File: src/rtl/cfg_pkg.sv
// Shared types and constants for the per-tile configuration sequencer.
package cfg_pkg;

  localparam int TILE_ID_LSB = 0;
  localparam int TILE_ID_MSB = 15;
  localparam int REG_IDX_LSB = 16;
  localparam int REG_IDX_MSB = 31;

  localparam logic [15:0] BCAST_ID = 16'hFFFF;

  typedef struct packed {
    logic        last;
    logic [31:0] addr;
    logic [31:0] data;
  } cfg_word_t;

  typedef enum logic [1:0] {
    S_IDLE,
    S_ISSUE,
    S_GAP,
    S_RUN
  } state_t;

endpackage

File: src/rtl/cfg_fifo.sv
// Synchronous FIFO with extra-MSB pointers and registered full/empty flags.
module cfg_fifo #(
  parameter int DEPTH = 8,
  parameter int WIDTH = 65
) (
  input  logic             clk_in,
  input  logic             reset,
  input  logic             push,
  input  logic [WIDTH-1:0] wdata,
  input  logic             pop,
  output logic [WIDTH-1:0] rdata,
  output logic             full,
  output logic             empty
);

  localparam int AW = $clog2(DEPTH);

  logic [WIDTH-1:0] mem [DEPTH];
  logic [AW:0]      wr_ptr, rd_ptr, wr_nxt, rd_nxt;
  logic             do_push, do_pop;

  assign do_push = push && !full;
  assign do_pop  = pop && !empty;
  assign wr_nxt  = wr_ptr + (AW+1)'(do_push);
  assign rd_nxt  = rd_ptr + (AW+1)'(do_pop);

  // Flags are computed from next pointers so they are plain flops.
  always_ff @(posedge clk_in or negedge reset) begin
    if (!reset) begin
      wr_ptr <= '0;
      rd_ptr <= '0;
      full   <= 1'b0;
      empty  <= 1'b1;
    end else begin
      wr_ptr <= wr_nxt;
      rd_ptr <= rd_nxt;
      empty  <= (wr_nxt == rd_nxt);
      full   <= (wr_nxt[AW] != rd_nxt[AW]) && (wr_nxt[AW-1:0] == rd_nxt[AW-1:0]);
    end
  end

  always_ff @(posedge clk_in) begin
    if (do_push) mem[wr_ptr[AW-1:0]] <= wdata;
  end

  assign rdata = mem[rd_ptr[AW-1:0]];

endmodule

File: src/rtl/cfg_sequencer.sv
// Per-tile config sequencer: buffers, filters by tile ID, paces writes,
// and gates the tile into run mode after the final word.
module cfg_sequencer #(
  parameter int          DEPTH     = 8,
  parameter int          WRITE_GAP = 2,
  parameter logic [15:0] BCAST_ID  = 16'hFFFF
) (
  input  logic        clk_in,
  input  logic        reset,
  input  logic [15:0] tile_id,
  input  logic        cfg_valid_in,
  output logic        cfg_ready_out,
  input  logic [31:0] cfg_addr_in,
  input  logic [31:0] cfg_data_in,
  input  logic        cfg_last_in,
  output logic [31:0] config_addr_out,
  output logic [31:0] config_data_out,
  output logic        config_we_out,
  output logic        tile_run_out,
  output logic        busy_out,
  output logic [15:0] words_written_out,
  output logic [15:0] words_skipped_out
);
  import cfg_pkg::*;

  localparam int GW = (WRITE_GAP > 1) ? $clog2(WRITE_GAP) : 1;

  cfg_word_t         wr_word, head;
  logic              full, empty, pop, hit, miss, last_q, gap_done, match;
  logic [GW-1:0]     gap_cnt;
  state_t            state, state_nxt;

  assign wr_word = '{last: cfg_last_in, addr: cfg_addr_in, data: cfg_data_in};

  cfg_fifo #(.DEPTH(DEPTH), .WIDTH($bits(cfg_word_t))) u_fifo (
    .clk_in (clk_in),
    .reset  (reset),
    .push   (cfg_valid_in),
    .wdata  (wr_word),
    .pop    (pop),
    .rdata  (head),
    .full   (full),
    .empty  (empty)
  );

  assign cfg_ready_out = !full;
  assign match    = (head.addr[TILE_ID_MSB:TILE_ID_LSB] == tile_id) ||
                    (head.addr[TILE_ID_MSB:TILE_ID_LSB] == BCAST_ID);
  assign gap_done = (gap_cnt == GW'(WRITE_GAP - 1));
  assign busy_out = !((state == S_IDLE) || (state == S_RUN)) || !empty;

  always_comb begin
    state_nxt = state;
    pop       = 1'b0;
    hit       = 1'b0;
    miss      = 1'b0;
    case (state)
      S_IDLE:  if (!empty) state_nxt = S_ISSUE;
      S_ISSUE: begin
        if (empty) begin
          state_nxt = S_IDLE;
        end else begin
          pop  = 1'b1;
          hit  = match;
          miss = !match;
          if (WRITE_GAP > 0)  state_nxt = S_GAP;
          else if (head.last) state_nxt = S_RUN;
          else                state_nxt = S_ISSUE;
        end
      end
      S_GAP: begin
        if (gap_done) begin
          if (last_q)      state_nxt = S_RUN;
          else if (!empty) state_nxt = S_ISSUE;
          else             state_nxt = S_IDLE;
        end
      end
      S_RUN:   if (!empty) state_nxt = S_ISSUE;
      default: state_nxt = S_IDLE;
    endcase
  end

  always_ff @(posedge clk_in or negedge reset) begin
    if (!reset) begin
      state             <= S_IDLE;
      gap_cnt           <= '0;
      last_q            <= 1'b0;
      config_addr_out   <= '0;
      config_data_out   <= '0;
      config_we_out     <= 1'b0;
      tile_run_out      <= 1'b0;
      words_written_out <= '0;
      words_skipped_out <= '0;
    end else begin
      state         <= state_nxt;
      config_we_out <= hit;
      // Run asserts one cycle into RUN and drops on the edge that leaves it.
      tile_run_out  <= (state == S_RUN) && empty;
      gap_cnt       <= (state == S_GAP) ? gap_cnt + 1'b1 : '0;
      if (pop) last_q <= head.last;
      if (hit) begin
        config_addr_out <= head.addr;
        config_data_out <= head.data;
        if (words_written_out != 16'hFFFF) words_written_out <= words_written_out + 16'd1;
      end
      if (miss && words_skipped_out != 16'hFFFF)
        words_skipped_out <= words_skipped_out + 16'd1;
    end
  end

endmodule
File: config.mk
export PLATFORM = asap7
export DESIGN_NAME = cfg_sequencer
export DESIGN_NICKNAME = d
export VERILOG_FILES = /design/src/rtl/cfg_pkg.sv /design/src/rtl/cfg_fifo.sv /design/src/rtl/cfg_sequencer.sv
export SDC_FILE = /design/constraint.sdc
export NUM_CORES = 1
export LEC_CHECK = 0
export ABC_AREA = 1
export ABC_CLOCK_PERIOD_IN_PS = 410
export BUFFER_PORTS_ARGS = -buffer_cell BUFx2_ASAP7_75t_R
export CAP_MARGIN = 20
export CORE_AREA = 1.5 1.5 33.9 34.1
export CORNER = BC
export DETAILED_ROUTE_END_ITERATION = 8
export DIE_AREA = 0 0 35.4 35.6
export PLACE_DENSITY_LB_ADDON = 0.12
export SLEW_MARGIN = 20
export SYNTH_ARGS = -nofsm -noshare
export SYNTH_HDL_FRONTEND = slang
export SYNTH_SLANG_ARGS = --single-unit
File: constraint.sdc
# times in ps, capacitances in fF
create_clock -name clk_in -period 410 [get_ports clk_in]
set_clock_uncertainty 10 [all_clocks]
set_input_delay 61.5 -clock clk_in [delete_from_list [all_inputs] [get_ports clk_in]]
set_output_delay 61.5 -clock clk_in [all_outputs]
set_load 1 [all_outputs]
---- After elaboration in Yosys (flattened, before gate mapping) ----
Memories as Yosys holds them, arrays and structs flattened.
Index checks and enable logic that the tools add are counted.
W data, S select, Z words.
storage, ports and cells
  memories kept ........................... 1
  output and inout bits ................... 100
  register bits after elaboration ......... 112
  bits in writable memories ............... 520
  logic and storage cells ................. 62
memories
  name        words  width  read ports  clocked after Yosys merged registers in  write ports  line            source
  u_fifo.mem  8      65     1           0                                        1            cfg_fifo.sv:18  logic [WIDTH-1:0] mem [DEPTH];
cells by class
  add/sub/neg operators ................... 5
  equality and inequality tests ........... 12
  mux-type cells .......................... 15
  reductions and logical operators ........ 16
operator list
  cell                     count
  $add A16 B1 Y16 const B  2
  $ne A16 B16 Y1 const B   2
  $eq A16 B16 Y1           1
  $eq A16 B16 Y1 const B   1
  $mux W1                  10
  $add A4 B1 Y4            2
  $mux W2                  4
  $pmux W2 S3              1
  $logic_and A1 B1 Y1      5
  $eq A2 B2 Y1 const B     2
  $eq A4 B4 Y1             1
  $logic_not A1 Y1         4
  $ne A2 B2 Y1 const B     2
  $reduce_and A2 Y1        2
  $eq A3 B3 Y1             1
  $logic_or A1 B1 Y1       3
  $eq A2 B1 Y1 const B     1
  $logic_not A2 Y1         1
  $reduce_or A2 Y1         1
  $add A1 B1 Y1 const B    1
  $ne A1 B1 Y1             1

---- Logic depth before layout (Yosys ltp) ----
An unclocked memory read counts as a cell.
  depth after elaboration ................. 7
  gate-level depth with buffers ........... 18
  depth with buffers taken out ............ 14

---- Modules after synthesis ----
Synthesis repeated with hierarchy kept, for this count alone.
unflattened totals
  cell total of the unflattened synthesis .. 3179
  area, all modules ....................... 428.594 sq um
modules (own cells, without submodules)
  module         instances  area each (sq um)  cells each
  cfg_fifo       1          339.758            2561
  cfg_sequencer  1          88.836             618

---- Least setup slack after synthesis ----
No wires, ideal clock.
  kind .................................... flip-flop to flip-flop
  start ................................... reg u_fifo.rd_ptr[0]
  end ..................................... reg config_addr_out[12]
  required time ........................... 384.8 ps
  arrival time ............................ 293.8 ps
  stages on the path, launching flop included .. 18
  clock period less this slack ............ 319.0 ps
  path slack .............................. 91.0 ps
  path buffers ............................ 4
  library setup time ...................... 15.2 ps
  cell sequence ........................... DFFASRHQNx1 BUFx6f INVx5 BUFx6f NOR2x1 OAI21x1 AOI21x1 NOR2x1 NOR2x1 NAND2x1 NOR2x1 NAND2x1 OAI21x1 NAND2x2 BUFx6f BUFx12f NAND2x2 OAI21x1
on the way
  cells in the longest elaborated chain, start to end .. 5
ends and longest elaborated chain
  item                                      line                                      source
  start, declared                           cfg_fifo.sv:19                            logic [AW:0] wr_ptr, rd_ptr, wr_nxt, rd_nxt;
  start signal, assigned                    cfg_fifo.sv:36                            rd_ptr <= rd_nxt;
  $mem_v2 Z8 W65 *                          n/a
  $eq A16 B16 Y1, on equally long branches  cfg_sequencer.sv:47, cfg_sequencer.sv:48
  $logic_or A1 B1 Y1                        cfg_sequencer.sv:47                       assign match = (head.addr[TILE_ID_MSB:TILE_ID_LSB] == tile_id) ||
  $mux W1                                   cfg_sequencer.sv:60                       if (empty) begin
  $mux W1                                   cfg_sequencer.sv:57                       case (state)
  end signal, assigned                      cfg_sequencer.sv:102                      config_addr_out <= head.addr;
  end, declared                             cfg_sequencer.sv:16                       output logic [31:0] config_addr_out,
Every way passes the cells marked *; elsewhere a longest branch is shown, timed or not.
A chain may end at the register's enable or synchronous reset.

---- Worst setup path after layout ----
  start ................................... reg u_fifo.rd_ptr[0]
  end ..................................... reg config_addr_out[4]
Same word-level chain as after synthesis.

==> flow_summary.json <==
{
  "timing.fmax_ghz": 2.560,
  "m4_length_um": 565,
  "drt_iter0_drc": 418,
  "grt_setup_unrepaired": "false",
  "final_hold_viol_count": 4,
  "die_w_um": 35.40,
  "vias": 30460,
  "grt_max_degree": 112,
  "worstSkewPairLatency_ps": 76,
  "drc": 0,
  "worstPathCellList": "BUFx6f -> BUFx6f -> BUFx10 -> NOR2x1 -> OAI21x1 -> AOI21x1 -> NOR2x1 -> NOR2x1 -> NAND2x1 -> NOR2x1 -> NAND2x1 -> OAI21x1 -> NAND2x2 -> BUFx6f -> BUFx6f -> NAND2x1 -> OAI21x1",
  "setup.worst_path.end_class": "flip-flop",
  "drive_gt1_share_pct": 23.37,
  "wl_um": 9982,
  "startpoint_type": "flip-flop",
  "place_congestion": 0.5445,
  "crit_buf_inv": 5,
  "cts_tree": "done",
  "clkTransAtPathRegs_ps": 13,
  "cts_buffer_depth": 3,
  "synthCells": 3717,
  "reg2reg_setup_slack_ps": 19,
  "leakage_nw": 291.5,
  "fin_util_pct": 48.35,
  "htree_levels": 2,
  "slew-limit-headroom_pct": 17.37,
  "die_h_um": 35.60,
  "slowest_stage": "DFFASRHQNx1",
  "synthTopCellsByArea": "DFFHQNx1 32%, AO21x1 11%, NOR2x1 9.5%",
  "drv_slew": 0,
  "num-nets-final": 4040,
  "avgSynthCellArea_sq_um": 0.1258,
  "grt_pass1_vias": 27160,
  "ys_seq_elements": 632,
  "max_slew.worst_pin.slew_ps": 264.4,
  "wl_m2_um": 4562,
  "whs_ps": -10.15,
  "rows": 120,
  "arrival_ps": 438,
  "slowest_delay_ps": 42,
  "dp_hpwl_um": 6276,
  "drv_cap": 0,
  "crit_type": "reg -> reg",
  "failed_checks": "hold timing",
  "outcome": "finished, violations left",
  "synth_top_area_share_pct": 32.42,
  "syn-cell-area_sq_um": 467.8,
  "finalSetupTns_ps": 0,
  "powerDensity_nw_per_um2": 26100,
  "fin_crit_sh_pct": 95.26,
  "core-area_sq_um": 1048,
  "synthToLayoutAreaGrowth_pct": 8.325,
  "m3_length_um": 4653,
  "fill_cells": 5611,
  "ir_worst_vdd_uv": 8186,
  "crit_fanout": 32,
  "grt_usage_pct": 9.307,
  "hp-class": "in -> async",
  "wl_per_cell_um": 2.330,
  "synth-seq-area-share_pct": 41.49,
  "yosysWarnings": 1,
  "grt_first_pass_wirelength_um": 15230,
  "yosys.area.top_type": "DFFHQNx1",
  "setup_viol": 0,
  "ys_types": 32,
  "vias_per_cell": 7.109,
  "fin_crit_ps": 390.6,
  "numCtsBuffers": 37,
  "dr.pass1.iters": 4,
  "clkSinkCount": 632,
  "antenna_left": 0,
  "initial_core_util_pct": 44.63,
  "gr-total-overflow": 0,
  "antennaDiodeCount": 0,
  "port-buffer-count": 183,
  "io_pins": 184,
  "cp.required_ps": 458,
  "cp_top_family": "simple AND/OR/NAND/NOR gates",
  "finalPower_mw": 13.23,
  "root_buffer": "BUFx8",
  "dieArea_sq_um": 1260
}
==> power breakdown <==
group | internal [mW] | switching (mW) | total [mW] | leakage [nW]
Combinational | 3.24 | 3.46 | 6.69 | 186
Sequential | 4.00 | 0.641 | 4.64 | 89.8
Clock | 1.02 | 0.875 | 1.89 | 15.3
Total | 8.25 | 4.97 | 13.2 | 292
==> cells by family after synthesis <==
group	count (synthesis)	share of synthesized area, %
AO/OA/AOI/OAI	1335	28.42
AND/OR/NAND/NOR	1045	20.42
buffers and inverters	668	8.422
flip-flops	632	41.49
XOR/XNOR	36	1.234
other	1	0.009351
==> flip-flops by register name, summed over array words and instances (netlist names), 2 cells and up <==
signal and flops:
u_fifo.wr_ptr 4, config_data_out 32, words_skipped_out 16, u_fifo.rd_ptr 4, words_written_out 16, state 2, u_fifo.mem 520, config_addr_out 32
==> path summary, 6_finish.rpt <==
path	from	endpoint	depth (start not counted)
worst max-delay path	u_fifo.rd_ptr[0]	config_addr_out[4]	17
worst min-delay path	reset	words_skipped_out[15]	2
worst max register to register	u_fifo.rd_ptr[0]	config_addr_out[4]	17
worst min register to register	words_skipped_out[15]	words_skipped_out[15]	1
max in group asynchronous	reset	config_data_out[23]	3
min in group clk_in	cfg_addr_in[10]	u_fifo.mem[6][42]	3
==> stage by stage <==
| step | cells | setup WS, ps | instance area, sq um |
|---|---|---|---|
| finish | 4285 | 19.44 | 506.7 |
| global route | 4285 | 0.9629 | 506.7 |
| global placement | 4149 | 18.77 | 485.6 |
| floorplan | 3828 | 90.97 | 472.6 |
| CTS | 4283 | 14.50 | 506.4 |
| detailed placement | 4149 | 17.45 | 485.6 |
==> layer usage <==
metal | up-vias | GRT usage [%]
M1 | 12290 | -
M2 | 17060 | 23.91
M3 | 973 | 18.42
M4 | 143 | 1.608
M5 | 2 | 1.391
M6 | 0 | 0
M7 | - | 0
==> layout make-up <==
| cell class | instances | area, sq um | share of cell area, % |
|---|---|---|---|
| inverters | 417 | 18.43 | 3.637 |
| clock buffers | 58 | 14.78 | 2.918 |
| repair buffers | 340 | 29.89 | 5.899 |
| well taps | 301 | 8.777 | 1.732 |
| clock inverters | 9 | 1.137 | 0.2244 |
| tie cells | 112 | 4.899 | 0.9668 |
| flip-flops and latches | 632 | 194.1 | 38.30 |
| multi-input cells | 2416 | 234.7 | 46.32 |
==> placed cells by master, fill, tap and decap left out, drive strengths merged <==
| cell | instances |
|---|---|
| OAI21 | 255 |
| OR2 | 2 |
| BUF | 398 |
| CKINVDC | 1 |
| NOR2 | 512 |
| XOR2 | 35 |
| AO21 | 579 |
| AND2 | 40 |
| AND3 | 27 |
| OAI22 | 1 |
| XNOR2 | 1 |
| OA21 | 410 |
| AND4 | 2 |
| DFFHQN | 520 |
| OR3 | 1 |
| NAND2 | 421 |
| TIEHI | 112 |
| DFFASRHQN | 112 |
| AOI21 | 89 |
| INV | 425 |
| NAND3 | 36 |
| AOI211 | 1 |
| OR4 | 3 |
| NOR3 | 1 |
==> what timing repair did <==
item	CTS	global route
hold buffers	67	1
setup endpoints to repair	0	35
setup buffers	0	1
gates resized for setup	0	1
endpoints found under the hold margin	363	2
==> synth_stat cells, drive strengths merged <==
| cell type | instances |
|---|---|
| AO21 | 579 |
| DFFHQN | 520 |
| NOR2 | 512 |
| NAND2 | 421 |
| INV | 417 |
| OA21 | 410 |
| OAI21 | 255 |
| BUF | 251 |
| DFFASRHQN | 112 |
| AOI21 | 89 |
| AND2 | 40 |
| NAND3 | 36 |
| XOR2 | 35 |
| AND3 | 27 |
| OR4 | 3 |
| AND4 | 2 |
| OR2 | 2 |
| AOI211 | 1 |
| NOR3 | 1 |
| OAI22 | 1 |
| OR3 | 1 |
| TIEHI | 1 |
| XNOR2 | 1 |
No activity file was read; power rests on OpenSTA's default activity.
